## src/rtl/dma_axi_r.sv

```systemverilog
// dma_axi_r: AXI4 read-burst master for a simple DMA databus.
//   A databus request (valid, addr, dma_len) is issued as one INCR burst on the
//   AR channel, and each accepted R beat is handed back on rdata with a ready
//   strobe. At most one burst is outstanding. dma_ready reports idle, error is
//   sticky over a burst (any non-OKAY rresp).
//   Ports: clk, rst (sync, active-high); databus valid/addr/dma_len in,
//   ready/rdata/dma_ready/error out; AXI AR channel out (arready in);
//   AXI R channel in (rready out).
//   Optional: define DMA_AXI_R_RLAST_CHK_EN to also flag beats whose rlast
//   disagrees with the expected final beat.
`ifndef AXI_ADDR_W
`define AXI_ADDR_W 32
`endif
`ifndef AXI_ID_W
`define AXI_ID_W 4
`endif
`ifndef AXI_LEN_W
`define AXI_LEN_W 8
`endif
`ifndef AXI_SIZE_W
`define AXI_SIZE_W 3
`endif
`ifndef AXI_BURST_W
`define AXI_BURST_W 2
`endif
`ifndef AXI_LOCK_W
`define AXI_LOCK_W 1
`endif
`ifndef AXI_CACHE_W
`define AXI_CACHE_W 4
`endif
`ifndef AXI_PROT_W
`define AXI_PROT_W 3
`endif
`ifndef AXI_QOS_W
`define AXI_QOS_W 4
`endif
`ifndef AXI_RESP_W
`define AXI_RESP_W 2
`endif

module dma_axi_r #(
    parameter int DMA_DATA_W = 32,
    parameter int ADDR_W     = `AXI_ADDR_W
) (
    input  logic                     clk,
    input  logic                     rst,
    input  logic                     valid,
    input  logic [ADDR_W-1:0]        addr,
    output logic                     ready,
    output logic [DMA_DATA_W-1:0]    rdata,
    input  logic [`AXI_LEN_W-1:0]    dma_len,
    output logic                     dma_ready,
    output logic                     error,
    output logic [`AXI_ID_W-1:0]     m_axi_arid,
    output logic [ADDR_W-1:0]        m_axi_araddr,
    output logic [`AXI_LEN_W-1:0]    m_axi_arlen,
    output logic [`AXI_SIZE_W-1:0]   m_axi_arsize,
    output logic [`AXI_BURST_W-1:0]  m_axi_arburst,
    output logic [`AXI_LOCK_W-1:0]   m_axi_arlock,
    output logic [`AXI_CACHE_W-1:0]  m_axi_arcache,
    output logic [`AXI_PROT_W-1:0]   m_axi_arprot,
    output logic [`AXI_QOS_W-1:0]    m_axi_arqos,
    output logic                     m_axi_arvalid,
    input  logic                     m_axi_arready,
    input  logic [DMA_DATA_W-1:0]    m_axi_rdata,
    input  logic [`AXI_RESP_W-1:0]   m_axi_rresp,
    input  logic                     m_axi_rlast,
    input  logic                     m_axi_rvalid,
    output logic                     m_axi_rready
);
    localparam int SIZE = $clog2(DMA_DATA_W / 8);

    typedef enum logic [1:0] {R_ADDR_HS = 2'd0, R_DATA = 2'd1} state_t;

    state_t                state, state_nx;
    logic [`AXI_LEN_W:0]   cnt;
    logic [`AXI_LEN_W-1:0] len_r;
    logic                  err_r, rdy_r, last, beat_err;

    assign m_axi_arid    = '0;
    assign m_axi_araddr  = addr;
    assign m_axi_arlen   = dma_len;
    assign m_axi_arsize  = `AXI_SIZE_W'(SIZE);
    assign m_axi_arburst = `AXI_BURST_W'(1);
    assign m_axi_arlock  = '0;
    assign m_axi_arcache = `AXI_CACHE_W'(2);
    assign m_axi_arprot  = `AXI_PROT_W'(2);
    assign m_axi_arqos   = '0;
    assign rdata         = m_axi_rdata;
    assign dma_ready     = rdy_r;
    assign error         = err_r;

    // len_r is latched at the AR handshake so mid-burst dma_len changes are inert
    assign last = cnt == {1'b0, len_r};
`ifdef DMA_AXI_R_RLAST_CHK_EN
    assign beat_err = (m_axi_rresp != '0) || (m_axi_rlast != last);
`else
    logic rlast_unused;
    assign rlast_unused = m_axi_rlast;
    assign beat_err = m_axi_rresp != '0;
`endif

    always_comb begin
        state_nx      = state;
        m_axi_arvalid = 1'b0;
        m_axi_rready  = 1'b0;
        ready         = 1'b0;
        case (state)
            R_ADDR_HS: begin
                m_axi_arvalid = valid;
                state_nx      = (valid && m_axi_arready) ? R_DATA : R_ADDR_HS;
            end
            R_DATA: begin
                m_axi_rready = 1'b1;
                ready        = m_axi_rvalid;
                state_nx     = (m_axi_rvalid && last) ? R_ADDR_HS : R_DATA;
            end
            default: state_nx = R_ADDR_HS;
        endcase
    end

    always_ff @(posedge clk) begin
        if (rst) begin
            state <= R_ADDR_HS;
            cnt   <= '0;
            len_r <= '0;
            err_r <= 1'b0;
            rdy_r <= 1'b1;
        end else begin
            state <= state_nx;
            if (state == R_ADDR_HS) begin
                rdy_r <= !valid;
                if (valid && m_axi_arready) begin
                    cnt   <= '0;
                    len_r <= dma_len;
                    err_r <= 1'b0;
                end
            end else begin
                rdy_r <= 1'b0;
                if (ready) begin
                    cnt <= cnt + 1'b1;
                    if (beat_err)
                        err_r <= 1'b1;
                end
            end
        end
    end
endmodule
```

## config.mk

```make
export PLATFORM = ihp-sg13g2
export DESIGN_NAME = dma_axi_r
export DESIGN_NICKNAME = d
export VERILOG_FILES = /design/src/rtl/dma_axi_r.sv
export SDC_FILE = /design/constraint.sdc
export NUM_CORES = 1
export LEC_CHECK = 0
export ABC_CLOCK_PERIOD_IN_PS = 1800
export BUFFER_PORTS_ARGS = -buffer_cell sg13g2_buf_4
export CAP_MARGIN = 5
export CELL_PAD_IN_SITES_DETAIL_PLACEMENT = 0
export CELL_PAD_IN_SITES_GLOBAL_PLACEMENT = 2
export CORE_AREA = 24 24 141 144
export CTS_CLUSTER_SIZE = 4
export DETAILED_ROUTE_END_ITERATION = 10
export DIE_AREA = 0 0 165 168
export PLACE_DENSITY_LB_ADDON = 0.1
export SYNTH_ARGS = -nofsm -noshare
export SYNTH_HDL_FRONTEND = slang
export SYNTH_SLANG_ARGS = --single-unit
```

## constraint.sdc

```tcl
create_clock -name clk -period 1.8 [get_ports clk]
set_clock_uncertainty 0.15 [all_clocks]
set_input_delay 0.09 -clock clk [delete_from_list [all_inputs] [get_ports clk]]
set_output_delay 0.09 -clock clk [all_outputs]
set_load 0.01 [all_outputs]
```

# After elaboration in Yosys (flattened, before gate mapping)
# Cells that the tools add are included.
[classes] add_sub_neg=1 n_eq_ne=3 mux=14 reduce_logical=10
[ops] op="$mux W9" count=3
[ops] op="$mux W1" count=10
[ops] op="$add A9 B1 Y9 const B" count=1
[ops] op="$eq A9 B8 Y1" count=1
[ops] op="$reduce_bool A2 Y1" count=3
[ops] op="$reduce_and A2 Y1" count=2
[ops] op="$reduce_and A3 Y1" count=1
[ops] op="$eq A2 B1 Y1 const B" count=1
[ops] op="$logic_and A1 B1 Y1" count=2
[ops] op="$logic_not A2 Y1" count=1
[ops] op="$ne A2 B2 Y1 const B" count=1
[ops] op="$pmux W1 S2" count=1
[ops] op="$logic_not A1 Y1" count=1
[word_totals] ff_bits=21 out_inout_bits=98 wordCells=33

# Longest topological paths before layout
# Gate-level depths: netlist of the first run.
[logic_depth] ltp_word=4 ltp_mapped=5

# Least setup slack after synthesis of the first run
# No wires, ideal clock.
[synth_path] path_type="reg-to-reg" start="register cnt[2]" end="register cnt[8]" setup_ps=122 arrival_time_ps=817 required_time_ps=1528 slack_ps=711 stages_incl_launch_ff=5 n_path_buf=0 period_less_slack_ps=1089 path_cell_list="dfrbpq_1 -> nand4_1 -> nor4_1 -> mux2_1 -> nor2_1"
[synth_via] elab_chain_len=3
[synth_rtl] item="start, declared" line_no="77" text="logic [`AXI_LEN_W:0] cnt;"
[synth_rtl] item="start signal, assigned" line_no="142" text="cnt <= cnt + 1'b1;"
[synth_rtl] item="$add A9 B1 Y9" line_no="142"
[synth_rtl] item="$mux W9" line_no="141" text="if (ready) begin"
[synth_rtl] item="$mux W9" line_no="132" text="if (state == R_ADDR_HS) begin"
# Every way passes these cells. The select of a mux whose other input is x is not followed.
# A chain may end at the register's enable or synchronous reset.

# Worst setup path in the final report of the first run
[layout_path] start="input port valid" end="register len_r[7]"
[layout_via] elab_chain_len=2
[layout_rtl] item="start, declared" line_no="48" text="input logic valid,"
[layout_rtl] item="$logic_and A1 B1 Y1" line_no="134" text="if (valid && m_axi_arready) begin"
[layout_rtl] item="$reduce_and A2 Y1 (no line)"
[layout_rtl] item="end signal, assigned" line_no="136" text="len_r <= dma_len;"
[layout_rtl] item="end, declared" line_no="78" text="logic [`AXI_LEN_W-1:0] len_r;"
# Every way passes these cells.

==> metrics.txt, run 1 <==
status finished clean; CP Class in -> reg; WP data arrival 1.49 ns; Final Hold Viols 0; CTS tree built; Synth top area share 39.0%; worst r2r path cells 4; yosys warns 1; hpwl dp 4.15 mm; Synth Flop Type dfrbpq_1; Hold Crit Depth 0; die area 0.0277 mm^2; static leakage 684 nW; Netlist cell types 25; cell taking the most area after synthesis dfrbpq_1; PwrDens 336 mW/mm^2; Layout area overhead 11.3%; gp weighted congestion 0.483; tapcells inserted 0; Multi-input gate area 786 um^2; worst hold path class in -> out; Worst Setup End Kind flop; reg2reg end len_r[7]; worst hold path endpoint m_axi_araddr[10]; Top Ports 178; max-slew violations 0; max_slew headroom 84.0%; clk root buf buf_4; area of the core 0.0137 mm^2; Tcrit/Tclk final 86.8%; vias in the first global route 1063; CTS Sinks 20; Reg clk slew, reported paths 0.05 ns; Post-CTS Setup Inserts 0; Max Clock Freq 0.640 GHz; top-count cell post-synth buf_1; max-fanout violation count 0; Initial Utilization 18.4%; CTS Buffer Depth 2; Overall Global Routing Usage 2.63%; hold buffer count at cts 14; Syn Area/Cell 12.4 um^2; Cells after Synth 203; Final Util 20.5%; share of layout cells above drive strength 1 18.0%; CTS Buf Count 5; r2r startpoint state[0]; Max Cap Violations 0; register area 980 um^2; DR vias 950; Vert. Die Dim 168 um; row cnt 31; Reg2Reg Setup Slack 0.39 ns; register area share after synthesis 39.0%; Max VDD drop 1.36 mV; total placed cells including tap cells 175; Least-Margin Pin Slew 0.401 ns; largest net degree at the start of global routing 9; die span in x 165 um; top fanout value on the critical path 8; Fin Setup TNS 0 ns; Fill cells 1012; hold slack 0.0300 ns; nature of the critical path startpoint input port; final cell count without fillers 194; total wire length 5.13 mm; drt first pass iters 4; number of DRC markers in iteration 0 32; diode count 0; I/O Buffers 27; synth cell count leaders 94 x buf_1, 23 x nand2_1, 20 x dfrbpq_1, 14 x a21oi_1, 7 x o21ai_1; ANT nets after route 0; WL per Instance 26.5 um; CTS resizes 0; Synth area leaders dfrbpq_1 39%, buf_1 27%, nand2_1 6.6%; #FFs+latches synth 20; initial antenna violation count 0; Via-to-Cell Ratio 4.90; Netlist Area Pre-Place 0.00251 mm^2; total gr overflow 0; clock period minus final worst setup slack 1.56 ns; first-pass GRT wire length 7.73 mm; DRC violations left 0; fin nets 276; RSZ-0062 raised after global routing false; Req. time, crit path 1.73 ns; Setup Viol. Count Final 0; worst hold start addr[10]; Clock Latency Late Sink 0.19 ns; H-tree Lvls 2
-- registers in the layout (all words and copies together), names as in the netlist --
name,cells
cnt,9
state,1
len_r,8
error,1
dma_ready,1
-- worst max-delay path by stage --
stage,startpoint,endpoint,slack [ns],depth (start not counted)
after floorplan,cnt[2],cnt[8],0.71,4
after global placement,state[0],cnt[5],0.46,4
after detailed placement,state[0],cnt[5],0.44,4
after CTS,valid,len_r[7],0.20,7
after global routing,valid,len_r[7],0.10,7
final,valid,len_r[7],0.24,7
-- critical path: stages --
cell           delay [ns]
dlygate4sd3_1        0.35
buf_4                0.10
nand2_1              0.06
nor2_1               0.32
nand2_1              0.12
a21oi_1              0.07
dlygate4sd3_1        0.36
-- cell type report --
class | count | share of cell area (%)
Sequential cell | 20 | 35.0
Multi-Input combinational cell | 80 | 28.1
Timing Repair Buffer | 43 | 22.7
Tie cell | 41 | 10.6
Clock buffer | 5 | 2.59
Inverter | 5 | 0.973
-- power breakdown --
part	switching (mW)	internal (mW)	total, mW
Sequential	0.00634	0.615	0.621
Clock	0.105	0.102	0.208
Combinational	0.0529	0.0569	0.110
-- routing by layer --
layer,global-route usage [%],wire (um)
Metal2,6.78,3020
Metal4,0.0643,11
Metal3,3.95,2100
Metal5,0,0
-- cells by family after synthesis --
group                  count (synthesis)  synth area share [%]
flip-flops                            20                  39.0
XOR/XNOR                              11                  6.35
AND/OR/NAND/NOR                       45                  15.5
buffers and inverters                101                  29.2
AO/OA/AOI/OAI                         23                  8.74
multiplexers                           1                 0.722
other                                  2                 0.578
-- stage by stage --
step / worst slack (ns) / instance area, um^2 / power, mW
2_1_floorplan: 0.711 / 2800 / 0.730
3_3_place_gp: 0.457 / 2500 / 0.720
3_5_place_dp: 0.440 / 2500 / 0.720
4_1_cts: 0.199 / 2800 / 0.952
5_1_grt: 0.101 / 2800 / 0.986
6_report: 0.238 / 2800 / 0.939
-- placed cells by master, fill, tap and decap left out, drive strengths merged --
cell type,synthesis,routed
a21o,1,1
a21oi,14,14
a221oi,1,1
and2,1,1
buf,96,34
dfrbpq,20,20
dlygate4sd3,0,14
inv,5,5
mux2,1,1
nand2,25,25
nand3,2,2
nand3b,3,3
nand4,2,2
nor2,5,5
nor2b,1,1
nor3,1,1
nor4,3,3
o21ai,7,7
or3,2,2
tiehi,1,24
tielo,1,17
xnor2,6,6
xor2,5,5
Note: power is estimated with default switching activity, not from simulation.
==> run 2: changes to the inputs <==
--- a/config.mk
+++ b/config.mk
@@ -14,7 +14,7 @@
 export CTS_CLUSTER_SIZE = 4
 export DETAILED_ROUTE_END_ITERATION = 10
 export DIE_AREA = 0 0 165 168
-export PLACE_DENSITY_LB_ADDON = 0.1
+export PLACE_DENSITY = 0.95
 export SYNTH_ARGS = -nofsm -noshare
 export SYNTH_HDL_FRONTEND = slang
 export SYNTH_SLANG_ARGS = --single-unit
==> run 2 against run 1 <==
  * Critical endpoint is now state[0]
  * Combinational power is essentially flat
  * Largest power group unchanged
  * Maximum frequency rose by 8.4%
  * Die area unchanged
==> metrics.txt, run 2 (same netlist as run 1, synthesis figures left out) <==
status finished clean (unchanged); buffers plus inverters on the worst setup path 1 (was 3); max-slew violations 0 (unchanged); most frequent cells in the layout 32 x buf_4, 24 x tiehi, 23 x nand2_1 (unchanged); slowest CP cell dlygate4sd3_1 (unchanged); drt first pass iters 3 (was 4); diode count 0 (unchanged); Fin Setup TNS 0 ns (unchanged); Largest stage delay, worst path 0.39 ns (was 0.36 ns); dpl cell area 0.00250 mm^2 (unchanged); max_slew headroom 86.1% (was 84.0%); Worst Setup End Kind flop (unchanged); DRC violations left 0 (unchanged); Clock Latency Late Sink 0.18 ns (was 0.19 ns); Setup Viol. Count Final 0 (unchanged); design area 0.00278 mm^2 (was 0.00280 mm^2); Layout area overhead 10.7% (was 11.3%); Tcrit/Tclk final 80.1% (was 86.8%); clock power share 21.0% (was 22.2%); CP Class reg -> reg (was in -> reg); hold slack 0.0300 ns (unchanged); Max VDD drop 5.63 mV (was 1.36 mV); die span in x 165 um (unchanged); CTS resizes 0 (unchanged); hpwl dp 3.81 mm (was 4.15 mm); worst hold path class in -> out (unchanged); CP delay by family, top buffers and inverters (unchanged); Multi-input gate area 786 um^2 (unchanged); Cell Chain, Critical Path xnor2_1, nand4_1, nor4_1, a221oi_1, dlygate4sd3_1 (was dlygate4sd3_1, buf_4, nand2_1, nor2_1, nand2_1, a21oi_1, dlygate4sd3_1); Overall Global Routing Usage 2.35% (was 2.63%); die area 0.0277 mm^2 (unchanged); Post-CTS Setup Inserts 0 (unchanged); CTS Buffer Depth 2 (unchanged); static leakage 687 nW (was 684 nW); row cnt 31 (unchanged); I/O Buffers 27 (unchanged); clk root buf buf_4 (unchanged); Psw 0.150 mW (was 0.165 mW); Initial Utilization 18.4% (unchanged); Vert. Die Dim 168 um (unchanged); H-tree Lvls 2 (unchanged); Req. time, crit path 1.72 ns (was 1.73 ns); largest net degree at the start of global routing 9 (unchanged); combinational share of power 11.7% (about the same); Least-Margin Pin Slew 0.349 ns (was 0.401 ns); Switching Share 16.2% (was 17.5%); WL per Instance 23.9 um (was 26.5 um); vias in the first global route 1003 (was 1063); CTS Sinks 20 (unchanged); number of DRC markers in iteration 0 33 (was 32); hold buffer count at cts 13 (was 14); ANT nets after route 0 (unchanged); max reg flops 9 (unchanged); CTS tree built (unchanged); Final Hold Viols 0 (unchanged); gp weighted congestion 0.485 (was 0.483); CTS Buf Count 5 (unchanged); share of layout cells above drive strength 1 18.1% (was 18.0%); nature of the critical path startpoint flop (was input port); sequential share of power 67.3% (was 66.1%); clock period minus final worst setup slack 1.44 ns (was 1.56 ns); RSZ-0062 raised after global routing false (unchanged); Max Cap Violations 0 (unchanged); WP data arrival 1.36 ns (was 1.49 ns); largest registers cnt (9), len_r (8) (unchanged); Via-to-Cell Ratio 4.78 (was 4.90); total gr overflow 0 (unchanged); Fill cells 1000 (was 1012); Top Ports 178 (unchanged); Max Clock Freq 0.694 GHz (was 0.640 GHz); tapcells inserted 0 (unchanged); area of the core 0.0137 mm^2 (unchanged); total wire length 4.61 mm (was 5.13 mm); first-pass GRT wire length 6.98 mm (was 7.73 mm); fin nets 275 (was 276); register area 980 um^2 (unchanged); commonest non-fill, non-tap cell in the layout buf_4 (unchanged); Reg clk slew, reported paths 0.04 ns (was 0.05 ns); initial antenna violation count 0 (unchanged); PwrDens 332 mW/mm^2 (was 336 mW/mm^2); top fanout value on the critical path 6 (was 8); DR vias 923 (was 950); Internal Power 0.774 mW (about the same); Top reg by flops cnt (unchanged); max-fanout violation count 0 (unchanged)
-- run 2: cell types whose count changed in the layout (fill, tap and decap cells not counted) --
cell and change:
dlygate4sd3_1 -1
-- run 2: per-layer routing --
metal | up-vias | GRT usage (%) | routed length [um]
Metal4 | 0 | 0.112 | 54
Metal2 | 395 | 6.17 | 2800
Metal3 | 13 | 3.41 | 1760
Metal1 | 515 | - | -
Metal5 | - | 0 | 0
-- run 2: area by class of cell --
| cell class | count | share of cell area [%] |
|---|---|---|
| tie cells | 41 | 10.7 |
| clock buffers | 5 | 2.61 |
| flip-flops and latches | 20 | 35.2 |
| repair buffers | 42 | 22.2 |
| inverters | 5 | 0.978 |
| multi-input cells | 80 | 28.2 |
-- run 2: metrics by stage --
step / util [%] / setup slack [ns] / total power, mW / cells
3_3_place_gp: 18.3 / 0.494 / 0.717 / 175
4_1_cts: 20.4 / 0.333 / 0.933 / 193
5_1_grt: 20.4 / 0.282 / 0.964 / 193
2_1_floorplan: - / 0.711 / 0.730 / 242
6_report: 20.4 / 0.358 / 0.924 / 193
3_5_place_dp: 18.3 / 0.505 / 0.718 / 175
-- run 2: power by group through the flow --
stage / Combinational, mW / Sequential (mW) / Clock [mW]
after detailed placement: 0.0886 / 0.629 / 0
after floorplan: 0.102 / 0.628 / 0
after global routing: 0.120 / 0.622 / 0.222
after global placement: 0.0880 / 0.629 / 0
final: 0.108 / 0.622 / 0.195
after CTS: 0.106 / 0.622 / 0.205
-- run 2: worst paths after layout --
check | from | to | slack, ns | depth (start not counted)
worst min register to register | len_r[0] | len_r[0] | 0.16 | 2
worst max register to register | cnt[3] | state[0] | 0.36 | 5
worst max-delay path | cnt[3] | state[0] | 0.36 | 5
worst min-delay path | addr[10] | m_axi_araddr[10] | 0.03 | 0
==> run 3: changes to the inputs <==
==> config.mk (replaced) <==
export PLATFORM = ihp-sg13g2
export DESIGN_NAME = dma_axi_r
export DESIGN_NICKNAME = d
export VERILOG_FILES = /design/src/rtl/dma_axi_r.sv
export SDC_FILE = /design/constraint.sdc
export NUM_CORES = 1
export LEC_CHECK = 0
export ABC_CLOCK_PERIOD_IN_PS = 1350
export BUFFER_PORTS_ARGS = -buffer_cell sg13g2_buf_4
export CAP_MARGIN = 5
export CELL_PAD_IN_SITES_DETAIL_PLACEMENT = 0
export CELL_PAD_IN_SITES_GLOBAL_PLACEMENT = 2
export CORE_AREA = 24 24 147 150
export CTS_CLUSTER_SIZE = 4
export DETAILED_ROUTE_END_ITERATION = 10
export DIE_AREA = 0 0 171 174
export PLACE_DENSITY = 0.88
export SYNTH_ARGS = -nofsm -noshare
export SYNTH_HDL_FRONTEND = slang
export SYNTH_SLANG_ARGS = --single-unit
==> constraint.sdc (replaced) <==
create_clock -name clk -period 1.35 [get_ports clk]
set_clock_uncertainty 0.15 [all_clocks]
set_input_delay 0.0675 -clock clk [delete_from_list [all_inputs] [get_ports clk]]
set_output_delay 0.0675 -clock clk [all_outputs]
set_load 0.01 [all_outputs]
==> run 3 against run 2 <==
  * Worst hold slack gained 0.037 ns
  * Critical path type unchanged
  * Register-to-register slack lost 0.28 ns
  * Global-route usage grew 1.3 points
  * Sequential power grew 33%
  * Wire length grew 90%
  * Critical path depth shrank 1
  * Highest routed layer unchanged
  * Flip-flop and latch count is the same
==> metrics.txt, run 3 (same netlist as run 1, synthesis figures left out) <==
status finished clean (unchanged); first-pass GRT wire length 11.7 mm (was 6.98 mm); gp weighted congestion 0.500 (was 0.485); worst r2r path cells 4 (was 5); DRT Metal2 WL 5.00 mm (was 2.80 mm); total wire length 8.76 mm (was 4.61 mm); Top Ports 178 (unchanged); Crit. Startpoint cnt[4] (was cnt[3]); CTS resizes 0 (unchanged); nature of the critical path startpoint flop (unchanged); die span in x 171 um (was 165 um); total gr overflow 0 (unchanged); Layout area overhead 55.8% (was 10.7%); most frequent cells in the layout 78 x dlygate4sd3_1, 32 x buf_4, 24 x tiehi (was 32 x buf_4, 24 x tiehi, 23 x nand2_1); largest registers cnt (9), len_r (8) (unchanged); fin nets 350 (was 275); Tcrit/Tclk final 93.9% (was 80.1%); H-tree Lvls 2 (unchanged); final cell count without fillers 268 (was 193); WP data arrival 1.19 ns (was 1.36 ns); Overall Global Routing Usage 3.64% (was 2.35%); Power, Total 1.40 mW (was 0.924 mW); Metal4 wire length 85 um (was 54 um); Req. time, crit path 1.27 ns (was 1.72 ns); CTS Buffer Depth 2 (unchanged); max-fanout violation count 0 (unchanged); largest net degree at the start of global routing 9 (unchanged); CTS Sinks 20 (unchanged); total placed cells including tap cells 180 (was 175); I/O Buffers 27 (unchanged); drt first pass iters 4 (was 3); share of layout cells above drive strength 1 13.1% (was 18.1%); Max VDD drop 5.19 mV (was 5.63 mV); Max Cap Violations 0 (unchanged); hold slack 0.0667 ns (was 0.0300 ns); commonest non-fill, non-tap cell in the layout dlygate4sd3_1 (was buf_4); top fanout value on the critical path 5 (was 6); Cell Chain, Critical Path nand4_1, nor4_1, mux2_1, nor2_1 (was xnor2_1, nand4_1, nor4_1, a221oi_1, dlygate4sd3_1); Via-to-Cell Ratio 4.57 (was 4.78); RSZ-0062 raised after global routing false (unchanged); tapcells inserted 0 (unchanged); PwrDens 357 mW/mm^2 (was 332 mW/mm^2); slowest CP cell nand4_1 (was dlygate4sd3_1); ANT nets after route 0 (unchanged); max_slew headroom 89.8% (was 86.1%); Final Util 26.3% (was 20.4%); Worst Setup End Kind flop (unchanged); static leakage 714 nW (was 687 nW); Setup Viol. Count Final 0 (unchanged); vias in the first global route 1324 (was 1003); Metal3 wire length 3.67 mm (was 1.76 mm); area of the core 0.0149 mm^2 (was 0.0137 mm^2); row cnt 32 (was 31); worst hold path class in -> reg (was in -> out); number of DRC markers in iteration 0 29 (was 33); max-slew violations 0 (unchanged); Final Hold Viols 0 (unchanged); clock period minus final worst setup slack 1.27 ns (was 1.44 ns); Max Clock Freq 0.789 GHz (was 0.694 GHz); initial antenna violation count 0 (unchanged); hpwl dp 3.95 mm (was 3.81 mm); Initial Utilization 16.9% (was 18.4%); CTS tree built (unchanged); r2r startpoint cnt[4] (was cnt[3]); max reg flops 9 (unchanged); Top reg by flops cnt (unchanged); Clock Latency Late Sink 0.19 ns (was 0.18 ns); Reg2Reg Setup Slack 0.08 ns (was 0.36 ns); buffers plus inverters on the worst setup path 0 (was 1); Fin Setup TNS 0 ns (unchanged); clk root buf buf_4 (unchanged); WL per Instance 32.7 um (was 23.9 um); Critical Path Stages 4 (was 5); DR vias 1225 (was 923); CP Class reg -> reg (unchanged); CTS Buf Count 5 (unchanged); reg2reg end cnt[8] (was state[0]); diode count 0 (unchanged); Vert. Die Dim 174 um (was 168 um); Reg clk slew, reported paths 0.04 ns (about the same); Largest stage delay, worst path 0.27 ns (was 0.39 ns); Least-Margin Pin Slew 0.257 ns (was 0.349 ns); DRC violations left 0 (unchanged); CP delay by family, top simple AND/OR/NAND/NOR gates (was buffers and inverters); Setup crit end cnt[8] (was state[0]); die area 0.0298 mm^2 (was 0.0277 mm^2)
-- run 3: area by class of cell --
class,count,area (um^2)
Clock buffer,5,72.6
Fill cell,1023,10900
Inverter,5,27.2
Multi-Input combinational cell,80,786
Sequential cell,20,980
Tie cell,41,298
Timing Repair Buffer,117,1750
-- run 3: metal layers --
layer,part of all wire (%),GRT usage (%)
Metal3,42,5.44
Metal4,0.97,0.0442
Metal5,0,0
Metal2,57,9.50
-- run 3: worst min-delay path by stage --
stage	cells after the start	slack [ns]	endpoint	from
6_report	5	0.07	cnt[0]	m_axi_rvalid
5_1_grt	5	0.09	cnt[0]	m_axi_rvalid
4_1_cts	4	0.04	cnt[0]	m_axi_rvalid
3_5_place_dp	0	-0.01	m_axi_araddr[10]	addr[10]
3_3_place_gp	0	-0.01	m_axi_araddr[10]	addr[10]
2_1_floorplan	1	-0.03	state[0]	rst
-- run 3: through the flow --
stage	worst slack, ns	instance area, um^2
final	0.0819	3920
after global routing	0.00508	3920
after CTS	0.0363	3880
after detailed placement	0.114	2530
after global placement	0.135	2530
after floorplan	0.261	2800
-- run 3: power by group --
part | switching (mW) | internal [mW] | total (mW)
Combinational | 0.120 | 0.180 | 0.300
Sequential | 0.00781 | 0.820 | 0.828
Clock | 0.132 | 0.136 | 0.269
Total | 0.259 | 1.14 | 1.40
-- run 3: repair_timing --
item / 4_1_cts / 5_1_grt
endpoints found under the setup margin: 0 / 6
hold buffers: 78 / 0
endpoints found under the hold margin: 77 / 0
setup buffers: 0 / 5
-- run 3: tightest hold or removal path: stages --
cell     delay [ns]
buf_4          0.06
nand2_2        0.05
buf_1          0.07
o21ai_1        0.05
and2_1         0.07
